### src/rtl/cargador_pkg.sv
// cargador_pkg: shared types and constants for the RGB run-time loader.
// State encoding, colour indices (shared with temporizador flags), the
// busy code shown on sel, and the lockout counter width.
package cargador_pkg;

   typedef enum logic [2:0] {
      LOAD_R,
      LOAD_G,
      LOAD_B,
      FIRE,
      BUSY
   } estado_t;

   localparam logic [1:0] COL_R    = 2'd2;
   localparam logic [1:0] COL_G    = 2'd1;
   localparam logic [1:0] COL_B    = 2'd0;
   localparam logic [1:0] SEL_BUSY = 2'd3;

   localparam int unsigned CNT_W = 7;

endpackage

### src/rtl/cargador_rgb_antirrebote.sv
// antirrebote: button conditioning for cargador_rgb.
// 2-FF synchronizer, optional debounce (CARGADOR_DEBOUNCE_EN) and a
// registered rising-edge detector producing a one-cycle press pulse.
module antirrebote #(
   parameter int unsigned DEB_CYCLES = 16
) (
   input  logic clk,
   input  logic rst_n,
   input  logic btn,
   output logic press
);

   logic sinc_a;
   logic sinc_b;
   logic nivel;
   logic nivel_q;

   if (DEB_CYCLES == 0) begin : g_deb_chk
      $error("antirrebote: DEB_CYCLES must be nonzero");
   end

   // two-flop synchronizer for the asynchronous button
   always_ff @(posedge clk or negedge rst_n) begin
      if (!rst_n) begin
         sinc_a <= 1'b0;
         sinc_b <= 1'b0;
      end else begin
         sinc_a <= btn;
         sinc_b <= sinc_a;
      end
   end

`ifdef CARGADOR_DEBOUNCE_EN
   localparam int unsigned CW = $clog2(DEB_CYCLES + 1);
   logic [CW-1:0] cuenta;

   // count consecutive high samples; any low sample restarts the count
   always_ff @(posedge clk or negedge rst_n) begin
      if (!rst_n) begin
         cuenta <= '0;
      end else if (!sinc_b) begin
         cuenta <= '0;
      end else if (cuenta != CW'(DEB_CYCLES)) begin
         cuenta <= cuenta + 1'b1;
      end
   end

   assign nivel = (cuenta == CW'(DEB_CYCLES));
`else
   assign nivel = sinc_b;
`endif

   // registered rising-edge detect: one pulse per accepted press
   always_ff @(posedge clk or negedge rst_n) begin
      if (!rst_n) begin
         nivel_q <= 1'b0;
         press   <= 1'b0;
      end else begin
         nivel_q <= nivel;
         press   <= nivel & ~nivel_q;
      end
   end

endmodule

### src/rtl/cargador_rgb.sv
// cargador_rgb: operator loader for the three per-colour motor run times.
// Captures R, G, B intensities one press at a time, scales and saturates
// them, fires a one-cycle enter pulse and locks out the operator until
// temporizador finishes. Optional macro: CARGADOR_DEBOUNCE_EN.
module cargador_rgb
   import cargador_pkg::*;
#(
   parameter int unsigned UNIT       = 2,
   parameter int unsigned MAX_CICLOS = 15,
   parameter int unsigned DEB_CYCLES = 16
) (
   input  logic       clk,
   input  logic       rst_n,
   input  logic       btn,
   input  logic [2:0] sw,
   output logic       enter,
   output logic [4:0] ciclos_R,
   output logic [4:0] ciclos_G,
   output logic [4:0] ciclos_B,
   output logic [1:0] sel,
   output logic       busy
);

   localparam int unsigned PW = 3 + $clog2(UNIT + 1);

   if (MAX_CICLOS > 15 || UNIT == 0) begin : g_param_chk
      $error("cargador_rgb: MAX_CICLOS must be <= 15 and UNIT nonzero");
   end

   logic              press;
   estado_t           estado;
   logic [PW-1:0]     prod;
   logic [4:0]        escalado;
   logic [CNT_W-1:0]  cnt;
   logic [CNT_W-1:0]  carga;

   antirrebote #(
      .DEB_CYCLES(DEB_CYCLES)
   ) u_antirrebote (
      .clk  (clk),
      .rst_n(rst_n),
      .btn  (btn),
      .press(press)
   );

   // scale the switch value and saturate before narrowing to 5 bits
   always_comb begin
      prod     = PW'(sw) * PW'(UNIT);
      escalado = (prod > PW'(MAX_CICLOS)) ? 5'(MAX_CICLOS) : 5'(prod);
   end

   // FIRE counts as the first lockout cycle, so BUSY is loaded one short
   always_comb begin
      carga = CNT_W'(ciclos_R) + CNT_W'(ciclos_G) + CNT_W'(ciclos_B) + CNT_W'(2);
   end

   // load sequence, fire pulse and lockout, all outputs registered
   always_ff @(posedge clk or negedge rst_n) begin
      if (!rst_n) begin
         estado   <= LOAD_R;
         enter    <= 1'b0;
         ciclos_R <= '0;
         ciclos_G <= '0;
         ciclos_B <= '0;
         sel      <= COL_R;
         busy     <= 1'b0;
         cnt      <= '0;
      end else begin
         case (estado)
            LOAD_R: begin
               if (press) begin
                  ciclos_R <= escalado;
                  sel      <= COL_G;
                  estado   <= LOAD_G;
               end
            end
            LOAD_G: begin
               if (press) begin
                  ciclos_G <= escalado;
                  sel      <= COL_B;
                  estado   <= LOAD_B;
               end
            end
            LOAD_B: begin
               if (press) begin
                  ciclos_B <= escalado;
                  sel      <= SEL_BUSY;
                  busy     <= 1'b1;
                  enter    <= 1'b1;
                  estado   <= FIRE;
               end
            end
            FIRE: begin
               enter  <= 1'b0;
               cnt    <= carga;
               estado <= BUSY;
            end
            BUSY: begin
               if (cnt <= CNT_W'(1)) begin
                  cnt    <= '0;
                  busy   <= 1'b0;
                  sel    <= COL_R;
                  estado <= LOAD_R;
               end else begin
                  cnt <= cnt - 1'b1;
               end
            end
            default: begin
               enter  <= 1'b0;
               busy   <= 1'b0;
               sel    <= COL_R;
               cnt    <= '0;
               estado <= LOAD_R;
            end
         endcase
      end
   end

endmodule

### config.mk
export PLATFORM = asap7
export DESIGN_NAME = cargador_rgb
export DESIGN_NICKNAME = d
export VERILOG_FILES = /design/src/rtl/cargador_pkg.sv /design/src/rtl/cargador_rgb_antirrebote.sv /design/src/rtl/cargador_rgb.sv
export SDC_FILE = /design/constraint.sdc
export NUM_CORES = 1
export LEC_CHECK = 0
export ABC_AREA = 1
export BUFFER_PORTS_ARGS = -buffer_cell BUFx4_ASAP7_75t_R
export CAP_MARGIN = 30
export CELL_PAD_IN_SITES_DETAIL_PLACEMENT = 1
export CELL_PAD_IN_SITES_GLOBAL_PLACEMENT = 1
export CORE_MARGIN = 1
export CORE_UTILIZATION = 40
export CORNER = TC
export CTS_CLUSTER_DIAMETER = 5
export DETAILED_ROUTE_END_ITERATION = 8
export PLACE_DENSITY_LB_ADDON = 0.2
export SLEW_MARGIN = 5
export SYNTH_ARGS = -nofsm -noshare
export SYNTH_HDL_FRONTEND = slang
export SYNTH_SLANG_ARGS = --single-unit
### constraint.sdc
# times in ps, capacitances in fF
create_clock -name clk -period 430 [get_ports clk]
set_input_delay 64.5 -clock clk [delete_from_list [all_inputs] [get_ports clk]]
set_output_delay 64.5 -clock clk [all_outputs]
set_load 0.5 [all_outputs]
==> results of run 1 <==
[power groups by stage]
stage	registers, mW	clock network (mW)	logic [mW]
global placement	0.154	0	0.330
finish	0.151	0.0331	0.329
detailed placement	0.154	0	0.332
floorplan	0.138	0	0.313
CTS	0.151	0.0342	0.333
global route	0.154	0.0355	0.349
[cell usage after synthesis (all sizes together)]
cell       count  area [µm²]
AND2          12        1.34
AND3           3       0.262
AND4           1       0.102
AO21          13        1.14
AO22           1       0.146
AO221          2       0.306
AOI21          9        1.05
BUF           12        1.37
DFFASRHQN     27        10.2
FA             2       0.408
INV           35        1.76
NAND2         19        2.07
NAND3          6        1.09
NOR2          21        1.90
OA21           3       0.306
OAI21         10        1.17
OR2            1      0.0875
OR3            4       0.365
TIEHI          1      0.0437
TIELO          1      0.0437
XNOR2          1       0.175
XOR2           2       0.321
[per-stage QoR]
| stage | instance area [µm²] | std cells | worst slack (ps) | utilization [%] | hold WS (ps) |
|---|---|---|---|---|---|
| after floorplan | 27.0 | 217 | 107 | - | 37.8 |
| after global placement | 29.2 | 281 | 87.0 | 47.0 | 48.7 |
| after detailed placement | 29.2 | 281 | 81.8 | 47.0 | 49.0 |
| after CTS | 29.5 | 285 | 78.1 | 47.5 | 8.76 |
| after global routing | 29.5 | 285 | 61.3 | 47.5 | 6.02 |
| final | 29.5 | 285 | 81.1 | 47.5 | 10.0 |
[registers in the layout (all words and copies together), names as in the netlist]
signal and flops:
cnt 7, ciclos_B 3, ciclos_G 3, ciclos_R 3, estado 3, sel 2
busy 1, enter 1, u_antirrebote.nivel 1, u_antirrebote.nivel_q 1, u_antirrebote.press 1, u_antirrebote.sinc_a 1
[logic make-up (layout without fill, tap and decap cells)]
family,Yosys count,count (layout)
other,2,33
AO/OA/AOI/OAI,38,38
AND/OR/NAND/NOR,67,67
buffers and inverters,47,57
adder cells (fa/ha/maj),2,2
flip-flops,27,27
XOR/XNOR,3,3
[how the worst max path moves through the flow]
stage / start / endpoint / slack [ps] / cells after the start
finish: ciclos_B[2]$_DFFE_PN0P_ / cnt[3]$_DFFE_PN0N_ / 81 / 9
global route: ciclos_R[2]$_DFFE_PN0P_ / cnt[3]$_DFFE_PN0N_ / 61 / 9
global placement: ciclos_B[2]$_DFFE_PN0P_ / cnt[3]$_DFFE_PN0N_ / 87 / 9
floorplan: ciclos_B[2]$_DFFE_PN0P_ / cnt[4]$_DFFE_PN0N_ / 107 / 9
detailed placement: ciclos_B[2]$_DFFE_PN0P_ / cnt[3]$_DFFE_PN0N_ / 82 / 9
CTS: ciclos_B[2]$_DFFE_PN0P_ / cnt[3]$_DFFE_PN0N_ / 78 / 9
[cell type report]
| class | instances | area (µm²) | share of cell area, % |
|---|---|---|---|
| Multi-Input combinational cell | 110 | 12.2 | 41.5 |
| Sequential cell | 27 | 10.2 | 34.7 |
| Timing Repair Buffer | 18 | 1.84 | 6.23 |
| Inverter | 35 | 1.76 | 5.98 |
| Tap cell | 58 | 1.69 | 5.73 |
| Tie cell | 33 | 1.44 | 4.89 |
| Clock buffer | 3 | 0.219 | 0.741 |
| Clock inverter | 1 | 0.0875 | 0.296 |
[metal layers]
metal	vias up	wire length (µm)	GRT usage [%]
M1	609	-	-
M2	856	162	11.8
M3	54	191	10.5
M4	15	23	1.43
M5	0	15	2.04
M6	0	0	0
M7	-	0	0
[worst max-delay path, delay by kind of cell (launching register included)]
kind                       cells  cell delay [ps]
and+or+nand+nor                2               33
DFF                            1               74
AOI/OAI and AO/OA              4               82
adders and majority gates      1              104
buffers and inverters          2               42
==> results.py, run 1 <==
metrics = {
    "global_route": {
        "grt_pass1_wl_um": 685,
        "grt_overflow": 0,
        "grt_max_degree": 28,
        "grt_pass1_vias": 1503,
        "grt_use_total_pct": 5.30,
    },
    "drt": {
        "viasPerCell": 5.38,
        "dr.pass1.iters": 2,
        "wl_per_cell_um": 1.38,
        "post-route-drc-count": 0,
        "num_vias": 1534,
        "antenna_left": 0,
        "wl_um": 393,
        "drt_iter0_markers": 23,
    },
    "clock_network": {
        "cts_buffers": 3,
        "cts_htree_levels": 1,
        "insertion_delay_ps": 53,
        "cts_resized": 0,
        "path_clk_slew_ps": 51,
        "cts_tree": "done",
        "cts_root_buf": "BUFx2",
        "cts.sinks": 27,
        "max-clock-path-buffers": 2,
        "cts_setup_buffers": 0,
        "postCtsHoldBufs": 0,
    },
    "timing": {
        "fmax_mhz": 2870,
        "worst_slew_pin_slew_ps": 125,
        "relSlewSlack_pct": 61.0,
        "setup_viol": 0,
        "setup_tns_ps": 0,
        "slew_viol_final": 0,
        "fin_skew_ps": 5.88,
        "finalCriticalPeriod_ps": 349,
        "rsz0062_at_grt": "false",
        "hold_viol": 0,
        "period_share_pct": 81.1,
    },
    "placed_design": {
        "portBuffers": 18,
        "place_congestion": 0.522,
        "dpl.hpwl_um": 312,
    },
    "finish": {
        "nets": 236,
        "drive_gt1_share_pct": 25.6,
        "area_growth_pct": 14.9,
        "fill_cells": 411,
        "mostFrequentLayoutCells": "INVx1, DFFASRHQNx1, TIEHIx1",
        "n_antenna_cell": 0,
        "mostFrequentLayoutCell": "INVx1",
    },
    "floorplan": {
        "fp.dieH_um": 10.0,
        "die-area_um2": 100,
        "core_area_um2": 62.2,
        "io_pins": 25,
        "die_width_um": 10.0,
        "start_util_pct": 41.3,
        "placementRows": 29,
    },
    "pwr": {
        "p_leak_nw": 18.5,
        "p_int_mw": 0.268,
        "pwr-share-comb_pct": 64.2,
        "powerDensity_nw_per_um2": 17400,
        "clkPwrFrac_pct": 6.4,
        "swShare_pct": 47.9,
        "p_switching_mw": 0.246,
        "pwr-share-seq_pct": 29.4,
        "ir_drop_mv": 3.36,
        "power_mw": 0.513,
    },
    "hold_path": {
        "hold_end": "u_antirrebote.sinc_a$_DFF_PN0_",
        "min_path_type": "in2reg",
        "hold_path_depth": 1,
        "min_from": "btn",
    },
    "logic_synthesis": {
        "synthAdderAreaFrac_pct": 1.59,
        "yosys_warnings": 1,
        "ys_seq_area_share_pct": 39.8,
        "synth_comb_area_leader": "simple AND/OR/NAND/NOR gates",
        "synth-xor-area-share_pct": 1.93,
        "synth_compound_area_share_pct": 16.0,
        "ys_types": 34,
        "synth_area_um2": 25.7,
        "yosys.area_share.simple_pct": 28.1,
        "synth_seq_cells": 27,
        "syn_avg_cell_area_um2": 0.138,
        "syn_inst": 186,
    },
    "critical_path": {
        "path_class": "reg2reg",
        "timing.rr.end": "cnt[3]$_DFFE_PN0N_",
        "path_cells": "INVx1, FAx1, AOI21x1, INVx2, NAND2x1, OAI21x1, AOI21x1, NAND2x1, AOI21x1",
        "worstSetupStartpointType": "flop",
        "worstPathArrival_ps": 391,
        "cp-end-kind": "flop",
        "max_stage_delay_ps": 104,
        "critPathRequiredTime_ps": 472,
        "ff2ff_setup_slack_ps": 81,
        "cp_common_cell": "AOI21x1",
        "reg2regPathDepth": 9,
        "r2r_start": "ciclos_B[2]$_DFFE_PN0P_",
        "path_max_fanout": 3,
        "cp_slowest_cell": "FAx1",
    },
    "job": {
        "maxCapViolations": 0,
    },
    "status": {
        "run_status": "completed",
    },
}
(Power assumes the default switching activity.)
==> run 2, diff against run 1 <==
Clock period 430 ps to 300 ps, I/O delays scaled along.
==> run 2 against run 1 <==
Count of clock-buffer cells in the layout did not move. Register-to-register slack got worse by 72 ps. Flip-flop and latch count unchanged. Combinational power up 66%. Design area grew 4.5%. Non-clock buffer count increased by 15. Critical path type unchanged. Largest power group unchanged. Highest routed layer unchanged.
==> results.py, run 2 (synthesis results as in run 1) <==
metrics = {
    "pwr": {
        "p_leak_nw": 20.3,
        "powerDensity_nw_per_um2": 26000,
        "ir_drop_mv": 5.43,
    },
    "clock_network": {
        "cts_root_buf": "BUFx2",
        "cts_htree_levels": 1,
        "insertion_delay_ps": 55,
        "cts.sinks": 27,
        "cts_tree": "done",
        "path_clk_slew_ps": 53,
        "cts_buffers": 3,
        "max-clock-path-buffers": 2,
    },
    "finish": {
        "mostFrequentLayoutCells": "INVx1, DFFASRHQNx1, TIEHIx1",
        "design_area_um2": 30.9,
        "nets": 251,
        "fin_util_pct": 49.6,
        "largest-register": "cnt",
        "mostFrequentLayoutCell": "INVx1",
        "fill_cells": 428,
        "largest_reg_flops": 7,
        "area_growth_pct": 20.1,
        "drive_gt1_share_pct": 31.4,
        "n_antenna_cell": 0,
    },
    "global_route": {
        "grt.busiest_layer": "M2",
        "grt_overflow": 0,
        "grtUsagem3_pct": 11.0,
        "grt_pass1_wl_um": 699,
        "grtUsagem2_pct": 11.7,
        "grt_max_degree": 28,
        "grt_use_total_pct": 5.38,
        "use_m4_pct": 1.22,
        "grt_pass1_vias": 1589,
    },
    "job": {
        "maxCapViolations": 0,
    },
    "critical_path": {
        "r2r_start": "ciclos_B[2]$_DFFE_PN0P_",
        "ff2ff_setup_slack_ps": 9,
        "worstSetupStartpointType": "flop",
        "cp-end-kind": "flop",
        "cp_slowest_cell": "DFFASRHQNx1",
        "reg2regPathDepth": 8,
        "path_cells": "INVx2, FAx1, BUFx3, XNOR2x2, NAND2x2, AND2x4, OAI21x1, NAND3x2",
        "path_max_fanout": 3,
        "critPathRequiredTime_ps": 334,
        "path_class": "reg2reg",
        "timing.rr.end": "cnt[2]$_DFFE_PN0N_",
        "worstPathArrival_ps": 324,
        "max_stage_delay_ps": 74,
        "worstSetupStartpoint": "ciclos_B[2]$_DFFE_PN0P_",
        "crit_path_end": "cnt[2]$_DFFE_PN0N_",
    },
    "floorplan": {
        "fp.dieH_um": 10.0,
        "io_pins": 25,
        "die_width_um": 10.0,
        "start_util_pct": 41.3,
        "die-area_um2": 100,
        "placementRows": 29,
        "core_area_um2": 62.2,
    },
    "hold_path": {
        "min_path_type": "in2reg",
        "hold_path_depth": 2,
        "min_from": "btn",
    },
    "timing": {
        "fmax_mhz": 3440,
        "relSlewSlack_pct": 70.2,
        "hold_viol": 0,
        "rsz0062_at_grt": "true",
        "slew_viol_final": 0,
        "finalCriticalPeriod_ps": 291,
        "setup_viol": 0,
        "fin_skew_ps": 7.95,
        "worst_slew_pin_slew_ps": 95.3,
        "period_share_pct": 96.9,
    },
    "drt": {
        "wl_per_cell_um": 1.35,
        "wl_m3_um": 204,
        "antenna_left": 0,
        "dr_wl_m4_um": 21,
        "wl_m2_um": 164,
        "post-route-drc-count": 0,
        "num_vias": 1601,
        "viasPerCell": 5.34,
        "dr.pass1.iters": 2,
        "drt_iter0_markers": 11,
        "wl_um": 404,
    },
    "placed_design": {
        "portBuffers": 18,
        "place_congestion": 0.544,
        "postPlaceCellArea_um2": 29.8,
        "dpl.hpwl_um": 320,
    },
    "status": {
        "run_status": "completed",
    },
}
run 2: cell types whose count changed in the layout (fill, tap and decap cells not counted):
cell,previous run,this run
NAND2x2,7,8
BUFx3,0,13
NAND2x1,12,11
XNOR2x1,1,0
INVx2,4,5
BUFx2,3,5
INVx1,29,28
XNOR2x2,0,1
run 2: layout make-up:
class	instances	area (µm²)	share of cell area, %
clock buffer	3	0.219	0.709
clock inverter	1	0.0875	0.284
inverter	35	1.78	5.77
multi-input combinational	110	12.3	39.8
sequential	27	10.2	33.2
tap	58	1.69	5.48
tie	33	1.44	4.68
timing repair buffer	33	3.12	10.1
run 2: report_power, final:
part	internal, mW	total, mW	leakage (nW)	switching, mW
clock network	0.0122	0.0473	0.307	0.0351
registers	0.156	0.210	4.50	0.0539
logic	0.269	0.545	15.5	0.277
total	0.437	0.803	20.3	0.366
run 2: worst min-delay path by stage:
stage / slack [ps] / end
global route: 2 / u_antirrebote.sinc_a$_DFF_PN0_
floorplan: 18 / sel[1]$_DFFE_PN1P_
global placement: 47 / u_antirrebote.nivel$_DFF_PN0_
finish: 6 / u_antirrebote.sinc_a$_DFF_PN0_
detailed placement: 48 / u_antirrebote.nivel$_DFF_PN0_
CTS: 5 / u_antirrebote.sinc_a$_DFF_PN0_
run 2: per-layer routing:
metal | part of all wire [%] | vias to the layer above
M1 | - | 640
M2 | 41 | 904
M3 | 50 | 43
M4 | 5.2 | 14
M5 | 3.5 | 0
M6 | 0 | 0
M7 | 0 | -
run 2: worst max-delay path: cells and delay by family, from the launching register on:
family / cells / cell delay, ps
XOR/XNOR: 1 / 40
AO/OA/AOI/OAI: 1 / 15
buffers and inverters: 2 / 43
flip-flops: 1 / 74
AND/OR/NAND/NOR: 3 / 52
adder cells (fa/ha/maj): 1 / 44
run 2: timing repair:
item,4_1_cts,5_1_grt
setup buffers,1,5
pin swaps,1,3
resized for setup,0,1
endpoints found under the setup margin,4,3
hold buffers,2,0
endpoints found under the hold margin,27,0
run 2: through the flow:
| stage | hold WS, ps | power, mW | TNS [ps] | instances | worst slack [ps] |
|---|---|---|---|---|---|
| 2_1_floorplan | 18.3 | 0.648 | -19.5 | 217 | -9.17 |
| 3_3_place_gp | 47.3 | 0.713 | -65.1 | 288 | -18.7 |
| 5_1_grt | 2.31 | 0.842 | -3.99 | 300 | -2.64 |
| 3_5_place_dp | 48.4 | 0.715 | -81.2 | 288 | -23.7 |
| 6_report | 5.67 | 0.803 | 0 | 300 | 9.24 |
| 4_1_cts | 5.21 | 0.770 | 0 | 295 | 2.60 |
==> run 3, diff against run 2 <==
Clock period 300 ps to 250 ps, I/O delays scaled along.
==> run 3 against run 2 <==
The run now ends with negative setup slack unresolved. Worst hold slack got worse by 2.1 ps. Cell count is 5.0% higher. Non-clock buffer count rose by 15. Critical path depth is the same. Die area unchanged. Setup slack got worse by 46 ps. Maximum frequency increased by 1.4%. Routed wire length is 4.7% higher. Sequential power is 11% higher. Design area increased by 4.6%.
==> results.py, run 3 (synthesis results as in run 1) <==
metrics = {
    "critical_path": {
        "worstSetupStartpointType": "flop",
        "cp-end-kind": "flop",
        "path_class": "reg2reg",
        "reg2regPathDepth": 8,
        "r2r_start": "ciclos_B[2]$_DFFE_PN0P_",
        "max_stage_delay_ps": 74,
        "worstPathArrival_ps": 321,
        "ff2ff_setup_slack_ps": -37,
        "critPathRequiredTime_ps": 284,
        "path_max_fanout": 3,
        "timing.rr.end": "cnt[2]$_DFFE_PN0N_",
        "crit_path_end": "cnt[2]$_DFFE_PN0N_",
        "worstSetupStartpoint": "ciclos_B[2]$_DFFE_PN0P_",
        "path_cells": "INVx2, FAx1, BUFx3, XNOR2x2, NAND2x2, AND2x4, OAI21x1, NAND3x2",
        "cp_slowest_cell": "DFFASRHQNx1",
    },
    "global_route": {
        "grt_pass1_vias": 1641,
        "grt_max_degree": 28,
        "grt_pass1_wl_um": 722,
        "grt_use_total_pct": 5.63,
        "grt_overflow": 0,
    },
    "timing": {
        "hold_slack_ps": 3.61,
        "fin_skew_ps": 5.66,
        "period_share_pct": 115,
        "relSlewSlack_pct": 76.1,
        "slew_viol_final": 0,
        "hold_viol": 0,
        "setup_viol": 4,
        "worst_slew_pin_slew_ps": 76.4,
        "rsz0062_at_grt": "true",
        "fmax_mhz": 3490,
        "finalCriticalPeriod_ps": 287,
        "setup_tns_ps": -119,
        "postLayoutSetupSlackWorst_ps": -36.8,
    },
    "pwr": {
        "power_mw": 1.01,
        "powerDensity_nw_per_um2": 31200,
        "p_leak_nw": 22.4,
        "ir_drop_mv": 6.21,
    },
    "drt": {
        "wl_per_cell_um": 1.34,
        "antenna_left": 0,
        "post-route-drc-count": 0,
        "drt_iter0_markers": 29,
        "viasPerCell": 5.13,
        "dr.pass1.iters": 2,
        "wl_m2_um": 158,
        "highest_layer": "M5",
        "wl_um": 423,
        "num_vias": 1616,
        "wl_m3_um": 225,
        "dr_wl_m4_um": 26,
    },
    "floorplan": {
        "fp.dieH_um": 10.0,
        "die_width_um": 10.0,
        "core_area_um2": 62.2,
        "die-area_um2": 100,
        "start_util_pct": 41.3,
        "placementRows": 29,
        "io_pins": 25,
    },
    "finish": {
        "fill_cells": 455,
        "drive_gt1_share_pct": 35.8,
        "largest_reg_flops": 7,
        "fin_cells": 315,
        "mostFrequentLayoutCells": "INVx1, DFFASRHQNx1, TIEHIx1",
        "nets": 266,
        "n_antenna_cell": 0,
        "area_growth_pct": 25.7,
        "largest-register": "cnt",
    },
    "clock_network": {
        "path_clk_slew_ps": 48,
        "insertion_delay_ps": 53,
        "cts.sinks": 27,
        "cts_root_buf": "BUFx2",
        "max-clock-path-buffers": 2,
        "cts_buffers": 3,
        "cts_tree": "done",
        "cts_htree_levels": 1,
    },
    "placed_design": {
        "post-place-ws_ps": -53.2,
        "portBuffers": 18,
        "dpl.hpwl_um": 342,
        "dp.cells": 300,
        "place_congestion": 0.523,
    },
    "status": {
        "run_status": "finished with violations",
        "violations": "negative setup slack",
    },
    "hold_path": {
        "hold_path_depth": 2,
        "min_path_type": "in2reg",
    },
    "job": {
        "maxCapViolations": 0,
    },
}
==> run 3: worst min path at each step <==
stage | from | end | slack [ps]
2_1_floorplan | rst_n | sel[1]$_DFFE_PN1P_ | 11
3_3_place_gp | u_antirrebote.sinc_a$_DFF_PN0_ | u_antirrebote.nivel$_DFF_PN0_ | 49
3_5_place_dp | u_antirrebote.sinc_a$_DFF_PN0_ | u_antirrebote.nivel$_DFF_PN0_ | 49
4_1_cts | rst_n | ciclos_R[1]$_DFFE_PN0P_ | 1
5_1_grt | sw[0] | ciclos_B[1]$_DFFE_PN0P_ | 2
6_report | sw[0] | ciclos_B[1]$_DFFE_PN0P_ | 4
==> run 3: worst max-delay path: cells and delay by family (launching register included) <==
family / cells / cell delay [ps]
flip-flops: 1 / 74
AND/OR/NAND/NOR: 3 / 50
adder cells (fa/ha/maj): 1 / 44
buffers and inverters: 2 / 44
XOR/XNOR: 1 / 40
AO/OA/AOI/OAI: 1 / 15
==> run 3: per-stage QoR <==
step / area [µm²] / utilization [%]
global placement: 30.9 / 49.7
global route: 32.3 / 51.9
finish: 32.3 / 51.9
CTS: 31.6 / 50.9
floorplan: 27.0 / -
detailed placement: 30.9 / 49.7
==> run 3: power breakdown <==
part | switching [mW] | internal (mW)
registers | 0.0460 | 0.187
logic | 0.363 | 0.358
clock network | 0.0404 | 0.0146
total | 0.449 | 0.559
==> run 3: layout make-up <==
class | count | area [µm²] | share of cell area (%)
Clock inverter | 1 | 0.0875 | 0.271
Sequential cell | 27 | 10.2 | 31.7
Tap cell | 58 | 1.69 | 5.24
Timing Repair Buffer | 48 | 4.53 | 14.0
Inverter | 35 | 1.79 | 5.56
Clock buffer | 3 | 0.219 | 0.678
Multi-Input combinational cell | 110 | 12.3 | 38.0
Tie cell | 33 | 1.44 | 4.47
==> run 3: repair_timing <==
action / in CTS / in global routing
gates resized for setup: 1 / 5
pin swaps: 2 / 1
setup buffers: 2 / 3
hold buffers: 3 / 3
endpoints found under the setup margin: 4 / 4
hold endpoints to repair: 28 / 9
==> run 3: routing by layer <==
metal	vias to the layer above	track usage [%]
M7	-	0
M1	670	-
M5	0	1.70
M6	0	0
M4	14	1.88
M3	53	12.2
M2	879	11.4
